## src/rtl/id_ex_stage.sv

```systemverilog
// id_ex_stage: ID/EX pipeline register with load-use hazard detection; ID_EX_STALL_STATS_EN enables the stall counter
module id_ex_stage #(
  parameter int DW = 32,
  parameter int RW = 5
) (
  input  logic          clk,
  input  logic          rst_n,
  input  logic          id_valid,
  input  logic          id_RegDst,
  input  logic          id_Branch,
  input  logic          id_MemRead,
  input  logic          id_MemtoReg,
  input  logic          id_MemWrite,
  input  logic          id_AluSrc,
  input  logic          id_RegWrite,
  input  logic [1:0]    id_AluOp,
  input  logic [RW-1:0] id_rs,
  input  logic [RW-1:0] id_rt,
  input  logic [RW-1:0] id_rd,
  input  logic [DW-1:0] id_rdata1,
  input  logic [DW-1:0] id_rdata2,
  input  logic [DW-1:0] id_imm,
  input  logic [DW-1:0] id_pc4,
  input  logic [5:0]    id_funct,
  input  logic          flush,
  input  logic          hold,
  output logic          ex_valid,
  output logic          ex_RegDst,
  output logic          ex_Branch,
  output logic          ex_MemRead,
  output logic          ex_MemtoReg,
  output logic          ex_MemWrite,
  output logic          ex_AluSrc,
  output logic          ex_RegWrite,
  output logic [1:0]    ex_AluOp,
  output logic [DW-1:0] ex_rdata1,
  output logic [DW-1:0] ex_rdata2,
  output logic [DW-1:0] ex_imm,
  output logic [DW-1:0] ex_pc4,
  output logic [RW-1:0] ex_rt,
  output logic [RW-1:0] ex_rd,
  output logic [5:0]    ex_funct,
  output logic [RW-1:0] ex_wreg,
  output logic          stall,
  output logic [15:0]   stall_cnt
);
  localparam int W = 16 + 4 * DW + 3 * RW;
  logic [W-1:0] d, q;
  logic         use_rt, lu_hazard;
  assign use_rt    = !id_AluSrc || id_MemWrite;
  assign lu_hazard = ex_valid && ex_MemRead && ex_rt != '0 && id_valid &&
                     (ex_rt == id_rs || (use_rt && ex_rt == id_rt));
  assign stall     = lu_hazard || hold;
  // wreg is resolved here so an x RegDst on non-writing instructions never reaches writeback
  assign d = {1'b1, id_RegDst, id_Branch, id_MemRead, id_MemtoReg, id_MemWrite, id_AluSrc,
              id_RegWrite, id_AluOp, id_rdata1, id_rdata2, id_imm, id_pc4, id_rt, id_rd,
              id_RegWrite ? (id_RegDst ? id_rd : id_rt) : {RW{1'b0}}, id_funct};
  assign {ex_valid, ex_RegDst, ex_Branch, ex_MemRead, ex_MemtoReg, ex_MemWrite, ex_AluSrc,
          ex_RegWrite, ex_AluOp, ex_rdata1, ex_rdata2, ex_imm, ex_pc4, ex_rt, ex_rd,
          ex_wreg, ex_funct} = q;
  always_ff @(posedge clk or negedge rst_n)
    if (!rst_n) q <= '0;
    else if (flush || (!hold && (lu_hazard || !id_valid))) q <= '0;
    else if (!hold) q <= d;
`ifdef ID_EX_STALL_STATS_EN
  logic [15:0] cnt;
  always_ff @(posedge clk or negedge rst_n)
    if (!rst_n) cnt <= '0;
    else if (lu_hazard && !hold && !flush && cnt != 16'hFFFF) cnt <= cnt + 16'd1;
  assign stall_cnt = cnt;
`else
  assign stall_cnt = 16'h0000;
`endif
endmodule
```

## config.mk

```make
export PLATFORM = asap7
export DESIGN_NAME = id_ex_stage
export DESIGN_NICKNAME = d
export VERILOG_FILES = /design/src/rtl/id_ex_stage.sv
export SDC_FILE = /design/constraint.sdc
export NUM_CORES = 1
export LEC_CHECK = 0
export ABC_AREA = 1
export BUFFER_PORTS_ARGS = -buffer_cell BUFx2_ASAP7_75t_R
export CORE_MARGIN = 1.2
export CORE_UTILIZATION = 40
export CORNER = WC
export DETAILED_ROUTE_END_ITERATION = 7
export HOLD_SLACK_MARGIN = 15.0
export MAX_ROUTING_LAYER = M5
export PLACE_DENSITY = 0.68
export SYNTH_ARGS = -nofsm -noshare
export SYNTH_HDL_FRONTEND = slang
export SYNTH_SLANG_ARGS = --single-unit
```

## constraint.sdc

```tcl
# times in ps, capacitances in fF
create_clock -name clk -period 525 [get_ports clk]
set_input_delay 52.5 -clock clk [delete_from_list [all_inputs] [get_ports clk]]
set_output_delay 52.5 -clock clk [all_outputs]
set_load 10 [all_outputs]
```

## Word-level counts from Yosys, hierarchy flattened

Cells that the tools add are included.

| storage, ports and cells | value |
|---|---|
| flip-flop bits (word level) | 159 |
| input port bits | 163 |
| output and inout port bits | 176 |
| logic and storage cells | 23 |

| cells by class | value |
|---|---|
| eq/ne operators | 3 |
| muxes and demuxes | 4 |
| reductions and logical operators | 15 |

Operator list:

| cell | number |
|---|---|
| $mux 159 | 2 |
| $eq 5x5->1 | 2 |
| $mux 5 | 2 |
| $logic_and 1x1->1 | 6 |
| $logic_or 1x1->1 | 5 |
| $reduce_bool 5->1 | 1 |
| $logic_not 1->1 | 3 |
| $ne 2x1->1 const B | 1 |

## Depth between registers and ports, before layout

Gate-level depths: netlist (run 1).

| depth | value |
|---|---|
| depth in word-level cells | 9 |
| depth in mapped cells | 10 |
| mapped depth without buffers | 8 |

## Worst setup path after synthesis (run 1)

No wires, ideal clock.

| timing | value |
|---|---|
| kind | reg-to-reg |
| from | reg q[20] |
| to | reg q[56] |
| library setup time | 40.6 ps |
| arrival time | 403.0 ps |
| data required time | 484.4 ps |
| setup slack | 81.3 ps |
| stages on the path, launching flop included | 10 |
| buffers on the path | 2 |
| period minus slack after synthesis | 443.7 ps |
| cell sequence | DFFASRHQNx1 XNOR2x2 NOR2x1 NAND3x1 NAND2x1 AOI21x1 NAND2x2 BUFx6f BUFx6f OAI22x1 |

| on the way | value |
|---|---|
| word-level cells in the longest chain between the ends | 8 |
| elaborated cells on any way between the ends | 13 |
| those cells by class | eq/ne (3); mux (1); reduce/logical (9) |

RTL lines:

| item | RTL line | RTL |
|---|---|---|
| start: declaration | 48 | `logic [W-1:0] d, q;` |
| start signal: assignment | 62 | `if (!rst_n) q <= '0;` |
| start signal: assignment | 63 | `else if (flush \|\| (!hold && (lu_hazard \|\| !id_valid))) q <= '0;` |
| start signal: assignment | 64 | `else if (!hold) q <= d;` |
| $eq 5x5->1 or $reduce_bool 5->1 (tied branches) | 52, 51 |  |
| $logic_and 1x1->1, on equally long branches | 52, 51 |  |
| $logic_or 1x1->1 or $logic_and 1x1->1 (tied branches) | 52, 51 |  |
| $logic_and 1x1->1 (*) | 51 | `assign lu_hazard = ex_valid && ex_MemRead && ex_rt != '0 && id_valid &&` |
| $logic_or 1x1->1 (*) | 63 |  |
| $logic_and 1x1->1 (*) | 63 |  |
| $logic_or 1x1->1 (*) | 63 |  |
| $ne 2x1->1 (no source line) or $mux 159 (tied branches) | - |  |

Every way passes the cells marked *; elsewhere a longest branch is shown, timed or not.
A chain may end at the register's enable or synchronous reset.

## Worst setup path after layout (run 1)

| timing | value |
|---|---|
| from | reg q[17] |
| to | out stall |

| on the way | value |
|---|---|
| word-level cells in the longest chain between the ends | 5 |
| elaborated cells on any way between the ends | 9 |
| those cells by class | eq/ne (2); reduce/logical (7) |

RTL lines:

| item | RTL line | RTL |
|---|---|---|
| $eq 5x5->1 or $reduce_bool 5->1 (tied branches) | 52, 51 |  |
| $logic_and 1x1->1, on equally long branches | 52, 51 |  |
| $logic_or 1x1->1 or $logic_and 1x1->1 (tied branches) | 52, 51 |  |
| $logic_and 1x1->1 (*) | 51 |  |
| $logic_or 1x1->1 (*) | 53 | `assign stall = lu_hazard \|\| hold;` |
| end: declaration | 44 | `output logic stall,` |

Marked as above.

==> results.tsv, run 1 <==
metric	value	unit
status	finished, final reports clean	
# IOs	339	
Worst Setup SP	q[17]	
Reg2Reg Setup Slack	24	ps
Top Registers	q: 159 flops	
Final Hold Viols	0	
worst r2r src	q[17]	
Min-Delay Path Class	in2reg	
Critical Path Start Type	flip-flop	
vias post-DR	10359	
Unique masters post-synth	19	
Mean Syn Cell Area	0.146	um2
final WL	3380	um
post-DP HPWL	2110	um
DIE AREA	349	um2
number of warnings issued by yosys	1	
Core Area	258	um2
slowest cell delay on critical path	109	ps
wire per inst	1.86	um
post-route ant nets	0	
measured slew at the worst slew-check pin	166	ps
Die W	18.7	um
row cnt	59	
Placed Area	139	um2
final hold slack	24.0	ps
clk root buf	BUFx4	
reg2reg end	q[141]	
M2 Routed Length	1060	um
RSZ-0062 raised after global routing	false	
Iter 0 DRT Violations	219	
VDD IR max	2.20	mV
vias in the first global route	9200	
Slew headroom	48.1	%
M4 wire length	508	um
Top reg by flops	q	
largest net degree at the start of global routing	68	
r2r worst-path depth	9	
max reg flops	159	
Residual DRC	0	
Top delay family on crit path	flip-flops	
worst hold path stage count	6	
Chip Height	18.7	um
clock buffer depth	2	
CTS clk-pin slew, worst paths	27	ps
synthesized area	106	um2
H-tree Lvls	4	
Gate Count Post-Synth	726	
Leak Pwr	1930	nW
Data required, critical path	473	ps
worst-path fanout max	4	
worst skew pair latency	125	ps
worst setup path endpoint	stall	
Tot GR Track Use	13.9	%
min-delay src	id_rdata2[30]	
Worst setup EP type	output port	
final setup violation count	0	
sequential-to-total area share from yosys stat	56.8	%
arrival time worst endpoint	450	ps
power density cells	3540	nW/um2
fin crit share	95.7	%
maxcap violations	0	
TritonCTS clock tree	built	
Cells after DPL	1311	
total power	0.634	mW
design area	179	um2
Initial Utilization	41.1	%
clk sinks	159	
Max Fclk	1990	MHz
n_diodes	0	
first-pass GRT wire length	4740	um
post-layout minimum cycle time	503	ps
kind of critical path	reg2out	
total negative slack	0	ps
Yosys reg bits	159	
layout cell share with drive strength beyond 1	50.6	%
Worst path depth	7	
fin nets	1846	
Area Growth Syn to Fin	69.0	%
grt ovf	0	
Vias/cell	5.71	
M3 wire length	1640	um
clock skew	9.74	ps
total CTS buffers	17	
Buf/Inv on CP	2	
worst-path cell chain	XNOR2x2 -> NOR2x1 -> NAND3x1 -> NAND2x1 -> AOI21x1 -> INVx1 -> BUFx6f	
1st-pass router iterations	4	
final slew viol count	0	
GPL Wtd Cong	0.570	
Worst path slowest cell	DFFASRHQNx1	
port bufs	322	
Final Instance Count excl. Fillers	1814	
## cell usage after synthesis
cell	n	area, um2
DFFASRHQNx1	159	60.3
AOI21x1	2	0.233
INVx1	314	13.7
OAI21x1	7	0.816
BUFx2	41	2.99
AND4x1	1	0.102
NAND2x1	6	0.525
BUFx6f	8	1.17
AO21x1	5	0.437
TIELOx1	1	0.0437
OR3x1	1	0.0875
TIEHIx1	1	0.0437
XNOR2x2	9	1.44
OAI22x1	152	22.2
NOR2x1	13	1.14
NAND3x1	3	0.481
INVx2	1	0.0583
NAND2x2	1	0.146
XOR2x2	1	0.160
## worst min path at each step
stage                         to  slack, ps
final                     q[115]         24
after global routing        q[0]         18
after CTS                 q[144]        -49
after detailed placement  q[132]         82
after global placement     q[52]         81
after floorplan             q[0]         24
## logic make-up (layout without fill, tap and decap cells)
logic type	count (synthesis)	count (layout)	synth area share, %
flip-flops	159	159	56.8
buffers and inverters	364	1161	16.9
XOR/XNOR	10	10	1.51
other	2	175	0.0825
AND/OR/NAND/NOR	25	25	2.34
AO/OA/AOI/OAI	166	166	22.3
## final cells by class
type / instances / area [um2]
Clock buffer: 20 / 3.89
Multi-Input combinational cell: 201 / 27.7
Fill cell: 1167 / 78.9
Inverter: 315 / 13.9
Clock inverter: 12 / 1.65
Timing Repair Buffer: 814 / 60.7
Tie cell: 175 / 7.65
Tap cell: 118 / 3.44
Sequential cell: 159 / 60.3
## placed cells by master, fill, tap and decap left out, drive strengths merged
cell and n:
TIELO 16, OR3 1, NOR2 13, XOR2 1
CKINVDC 2, DFFASRHQN 159, TIEHI 159, INV 325
AOI21 2, NAND3 3, NAND2 7, OAI22 152
XNOR2 9, OAI21 7, BUF 834, AO21 5
AND4 1
## stage by stage
stage / worst slack (ps) / util, %
after floorplan: 81.3 / -
after global placement: 42.8 / 53.9
after detailed placement: 36.8 / 53.9
after CTS: 0.609 / 64.0
after global routing: 0.288 / 69.4
final: 22.4 / 69.4
## power by group
group	internal, mW	leakage, nW	switching (mW)
clock	0.131	101	0.121
combinational	0.0739	1530	0.113
sequential	0.183	304	0.00881
## per-layer routing
| metal | vias up | track usage [%] | part of all wire [%] |
|---|---|---|---|
| M2 | 5477 | 23.4 | 31 |
| M1 | 3886 | - | - |
| M6 | 0 | - | 0 |
| M4 | 158 | 5.84 | 15 |
| M5 | 0 | 3.31 | 4.9 |
| M7 | - | - | 0 |
| M3 | 838 | 20.1 | 49 |
## repair_timing
action	CTS	global route
pin swaps	0	1
cloned	0	0
hold endpoints to repair	225	69
setup buffers	7	2
endpoints found under the setup margin	1	1
hold buffers	271	191
## worst register-to-register path: stages, from the launching register on
cell and delay (ps):
DFFASRHQNx1 109, XNOR2x2 68, NOR2x1 22, NAND3x1 17, NAND2x1 23, AOI21x1 23
BUFx2 37, NAND2x2 69, BUFx6f 82, OAI22x1 36
(Power assumes the default switching activity.)
==> run 2, diff against run 1 <==
- ABC_AREA: 1 -> default
==> results.tsv, run 2 <==
metric	value	unit	change
status	finished, final reports clean		
Max Fclk	1920	MHz	-3.6%
arrival time worst endpoint	469	ps	+19 ps
first-pass GRT wire length	4580	um	-3.3%
number of fillers in the final layout	1239		+6.2%
post-layout minimum cycle time	521	ps	+18.8 ps
Chip Height	19.0	um	+1.6%
# IOs	339		unchanged
final WL	3300	um	-2.3%
maxcap violations	0		unchanged
clk sinks	159		unchanged
Final Instance Count excl. Fillers	1645		-9.3%
reg2reg end	q[148]		
min-delay src	id_RegWrite		
wire per inst	2.00	um	+7.7%
total CTS buffers	17		unchanged
Top reg by flops	q		
largest net degree at the start of global routing	74		+8.8%
clk root buf	BUFx4		
Yosys reg bits	159		unchanged
DIE AREA	360	um2	+3.2%
cell with the most instances after synthesis	INVx1		
internal power	0.368	mW	-5.3%
Synth area leaders	DFFASRHQNx1 (55%), AO32x1 (17%), BUFx3 (8.0%), BUFx2 (7.5%), INVx1 (6.5%)		
number of warnings issued by yosys	1		unchanged
most frequent cells in the layout	BUFx2 (788), INVx1 (164), AO32x1 (159), DFFASRHQNx1 (159), TIEHIx1 (159)		
post-synthesis compound-gate area fraction	17.7	%	-4.6 points
post-route ant nets	0		unchanged
Top Registers	q: 159 flops		
clock buffer depth	2		unchanged
1st-pass router iterations	4		unchanged
Unique masters post-synth	22		+3
Clk network pwr share	39.8	%	about the same
Vias/cell	6.18		+8.1%
Mean Syn Cell Area	0.148	um2	+1.5%
Tot GR Track Use	12.9	%	-0.97 points
Main synth FF type	DFFASRHQNx1		
GPL Wtd Cong	0.591		+3.7%
simple-gate share of the synthesized area	1.25	%	-1.1 points
r2r worst-path depth	7		-2
TritonCTS clock tree	built		
Cells after DPL	1149		-12%
Worst Hold End	q[151]		
Leak Pwr	1850	nW	-3.9%
synthesized area	110	um2	+3.7%
row cnt	60		+1.7%
asr flop ratio synth	100	%	unchanged
grt ovf	0		unchanged
Final Util	61.7	%	-7.7 points
vias in the first global route	8658		-5.9%
kind of critical path	reg2out		
vias post-DR	10158		-1.9%
Final Hold Viols	0		unchanged
post-DP HPWL	1990	um	-5.6%
Worst setup EP type	output port		
switching share of total power	36.8	%	-1.6 points
worst r2r src	q[19]		
post-synthesis xor/xnor area fraction	1.26	%	-0.25 points
Iter 0 DRT Violations	345		+58%
final slew viol count	0		unchanged
sw power	0.215	mW	-12%
measured slew at the worst slew-check pin	199	ps	+32.7 ps
layout cell share with drive strength beyond 1	55.5	%	+5.0 points
Commonest cells post-synth	INVx1 (164), AO32x1 (159), DFFASRHQNx1 (159), BUFx2 (113), BUFx3 (100)		
power density cells	3540	nW/um2	about the same
sequential-to-total area share from yosys stat	54.8	%	-2.0 points
most common cell after layout, fill and taps aside	BUFx2		
CTS clk-pin slew, worst paths	25	ps	-2 ps
area share of fa/ha/maj cells after synthesis	0	%	unchanged
Reg2Reg Setup Slack	34	ps	+10 ps
RSZ-0062 raised after global routing	true		
H-tree Lvls	4		unchanged
clock skew	8.87	ps	-0.870 ps
Min-Delay Path Class	in2reg		
worst-path fanout max	4		unchanged
max reg flops	159		unchanged
port bufs	322		unchanged
fin nets	1675		-9.3%
Synth area leader	DFFASRHQNx1		
Slew headroom	37.9	%	-10 points
Area Growth Syn to Fin	50.2	%	
largest family of logic cells by synthesized area	buffers and inverters		
Flop pwr share	32.0	%	+1.6 points
final setup violation count	0		unchanged
Initial Utilization	41.1	%	about the same
Die W	19.0	um	+1.6%
Residual DRC	0		unchanged
Gate Count Post-Synth	742		+2.2%
Critical Path Start Type	flip-flop		
Core Area	268	um2	+3.7%
n_diodes	0		unchanged
combinational power share	28.3	%	-1.5 points
worst skew pair latency	123	ps	-2 ps
worst hold path stage count	4		-2
fin crit share	99.3	%	+3.6 points
share of Yosys cell area claimed by the top area cell type	54.8	%	-2.0 points
VDD IR max	1.99	mV	-9.5%
Data required, critical path	473	ps	about the same
## run 2: cell count changes after synthesis, moves of 7 or more
| cell | before | now |
|---|---|---|
| AO32x1 | 0 | 159 |
| OAI22x1 | 152 | 1 |
| INVx1 | 314 | 164 |
| BUFx3 | 0 | 100 |
| BUFx2 | 41 | 113 |
| NOR2x1 | 13 | 0 |
| BUFx12f | 0 | 11 |
| AND2x2 | 0 | 8 |
| XNOR2x2 | 9 | 1 |
| XNOR2x1 | 0 | 7 |
## run 2: cells by family (layout without fill, tap and decap cells)
| kind of cell | Yosys count | in the layout |
|---|---|---|
| buf+inv | 391 | 1001 |
| other cells | 2 | 175 |
| compound gates | 168 | 168 |
| flops | 159 | 159 |
| simple gates | 14 | 14 |
| xor+xnor | 8 | 8 |
## run 2: layout make-up
type                    instances  area (um2)  share of cell area, %
flip-flops and latches        159        60.3                   36.5
clock inverters                12        1.28                  0.777
tie cells                     175        7.65                   4.63
clock buffers                  20        3.59                   2.17
well taps                     120        3.50                   2.12
repair buffers                804        59.4                   36.0
inverters                     165        7.23                   4.38
multi-input cells             190        22.2                   13.5
## run 2: how the worst max path moves through the flow
stage,from,to,depth (start not counted)
floorplan,q[18],q[20],8
global placement,q[18],q[88],6
detailed placement,q[18],q[87],6
CTS,q[17],stall,5
global route,q[19],stall,5
finish,q[19],stall,5
## run 2: repair_timing
item                                   in CTS  in global routing
hold buffers                              238                222
setup endpoints to repair                   1                  1
endpoints found under the hold margin     223                 81
pin swaps                                   0                  1
setup buffers                               4                  0
## run 2: power by group through the flow
stage	clock network [mW]	logic [mW]	registers, mW
finish	0.233	0.165	0.187
global route	0.244	0.172	0.187
CTS	0.236	0.143	0.187
detailed placement	0	0.120	0.191
global placement	0	0.120	0.191
floorplan	0	0.0960	0.190
## run 2: per-layer routing
metal / wire, um / track usage, %
M7: 0 / -
M6: 0 / -
M5: 204 / 4.50
M4: 415 / 4.35
M3: 1690 / 19.4
M2: 986 / 20.6
## run 2: critical path, stage by stage (launching register included)
cell and delay (ps):
DFFASRHQNx1 121, XNOR2x1 45, OR5x1 76, OAI21x1 23, AO21x1 40, BUFx6f 38
## run 2: stage by stage
step | hold WS, ps | TNS, ps | worst slack (ps) | cell area (um2) | total power [mW]
floorplan | 24.3 | 0 | 89.5 | 118 | 0.286
global placement | 82.9 | 0 | 96.5 | 126 | 0.311
detailed placement | 82.5 | 0 | 93.8 | 126 | 0.311
CTS | -42.1 | 0 | 0.459 | 149 | 0.565
global route | 16.6 | -13.2 | -13.2 | 165 | 0.603
finish | 22.4 | 0 | 3.53 | 165 | 0.585
==> run 3, diff against run 2 <==
- clock period: 525 -> 630 ps (I/O delays scaled with it)
==> results.tsv, run 3 (synthesis gave the netlist of run 2 again) <==
metric	value	unit	change
Die W	19.0	um	unchanged
combinational power share	26.1	%	-2.2 points
final hold slack	22.0	ps	-0.405 ps
maxcap violations	0		unchanged
power density cells	3160	nW/um2	-11%
worst-path fanout max	5		+1
clock buffer depth	2		unchanged
worst skew pair latency	124	ps	about the same
reg2reg end	q[83]		
Reg2Reg Setup Slack	149	ps	+115 ps
Clk network pwr share	42.1	%	+2.3 points
post-DP HPWL	1920	um	-3.6%
final setup violation count	0		unchanged
largest net degree at the start of global routing	89		+20%
Area Growth Syn to Fin	40.9	%	
vias post-DR	9371		-7.7%
most common cell after layout, fill and taps aside	BUFx2		
RSZ-0062 raised after global routing	false		
total CTS buffers	17		unchanged
post-route ant nets	0		unchanged
measured slew at the worst slew-check pin	211	ps	+12.5 ps
worst r2r src	q[18]		
Top reg by flops	q		
Max Fclk	1800	MHz	
arrival time worst endpoint	491	ps	+22 ps
H-tree Lvls	4		unchanged
switching share of total power	36.9	%	+0.14 points
CTS-repair resized insts	0		
row cnt	60		unchanged
Core Area	268	um2	unchanged
Residual DRC	0		unchanged
post-layout minimum cycle time	554	ps	
most frequent cells in the layout	BUFx2 (641), INVx1 (164), AO32x1 (159), DFFASRHQNx1 (159), TIEHIx1 (159)		
clock skew	9.76	ps	+0.893 ps
Final Util	57.9	%	-3.8 points
total power	0.489	mW	-16%
fin nets	1523		-9.1%
vias in the first global route	8538		-1.4%
clk root buf	BUFx4		
r2r worst-path depth	6		-1
port bufs	322		unchanged
Worst setup EP type	output port		
total negative slack	0	ps	unchanged
first-pass GRT wire length	4450	um	-2.8%
clk sinks	159		unchanged
VDD IR max	1.43	mV	-28%
# IOs	339		unchanged
Min-Delay Path Class	in2reg		
grt ovf	0		unchanged
sw power	0.181	mW	-16%
GPL Wtd Cong	0.569		-3.6%
Chip Height	19.0	um	unchanged
Initial Utilization	41.1	%	unchanged
wire per inst	2.03	um	+1.4%
Vias/cell	6.28		+1.6%
Top Registers	q: 159 flops		
Iter 0 DRT Violations	341		-1.2%
min-delay src	id_pc4[11]		
status	finished, final reports clean		
TritonCTS clock tree	built		
Slew headroom	34.0	%	-3.9 points
Setup WS post-layout	76.0	ps	+72.4 ps
kind of critical path	reg2out		
Leak Pwr	1570	nW	-15%
final slew viol count	0		unchanged
CTS clk-pin slew, worst paths	27	ps	+2 ps
dpl ws	196	ps	+102 ps
Critical Path Start Type	flip-flop		
DIE AREA	360	um2	unchanged
Worst Hold End	q[32]		
internal power	0.307	mW	-17%
1st-pass router iterations	4		unchanged
Flop pwr share	31.8	%	-0.2 points
fin crit share	87.9	%	
final WL	3030	um	-8.0%
Final Hold Viols	0		unchanged
max reg flops	159		unchanged
worst hold path stage count	4		unchanged
n_diodes	0		unchanged
layout cell share with drive strength beyond 1	50.6	%	-4.9 points
Tot GR Track Use	12.5	%	-0.43 points
Data required, critical path	567	ps	+94 ps
-- run 3: worst max path at each step --
stage	startpoint	endpoint	slack, ps	depth (start not counted)
finish	q[18]	stall	76	5
global route	q[18]	stall	58	5
CTS	q[18]	stall	70	5
detailed placement	q[18]	q[99]	196	6
global placement	q[18]	q[94]	203	6
floorplan	q[18]	q[20]	195	8
-- run 3: per-layer routing --
layer / routed length, um / vias up / GRT usage, %
M1: - / 3398 / -
M2: 961 / 4945 / 19.6
M3: 1500 / 830 / 19.1
M4: 385 / 198 / 4.42
M5: 185 / 0 / 3.99
M6: 0 / 0 / -
M7: 0 / - / -
-- run 3: power groups by stage --
| stage | logic (mW) | registers, mW | clock network [mW] |
|---|---|---|---|
| 6_report | 0.128 | 0.156 | 0.206 |
| 2_1_floorplan | 0.0801 | 0.159 | 0 |
| 4_1_cts | 0.119 | 0.156 | 0.209 |
| 3_5_place_dp | 0.0998 | 0.159 | 0 |
| 3_3_place_gp | 0.0995 | 0.159 | 0 |
| 5_1_grt | 0.133 | 0.156 | 0.217 |
-- run 3: worst max-delay path: stages (launching register included) --
cell         delay (ps)
DFFASRHQNx1         122
XNOR2x1              45
OR5x1                79
OAI21x1              23
AO21x1               37
BUFx2                60
-- run 3: cell type report --
cell class | instances | area [um2]
clock buffers | 20 | 3.79
flip-flops and latches | 159 | 60.3
multi-input cells | 190 | 22.2
tie cells | 175 | 7.65
clock inverters | 12 | 2.06
fillers | 1324 | 113
well taps | 120 | 3.50
inverters | 165 | 7.23
repair buffers | 652 | 48.3
-- run 3: through the flow --
step                      area [um2]  cells
final                            155   1493
after global routing             155   1493
after CTS                        149   1411
after detailed placement         126   1143
after global placement           126   1143
after floorplan                  118    915
-- run 3: repair_timing --
| action | CTS | global route |
|---|---|---|
| hold endpoints to repair | 245 | 130 |
| hold buffers | 236 | 82 |
| setup buffers | 0 | 0 |
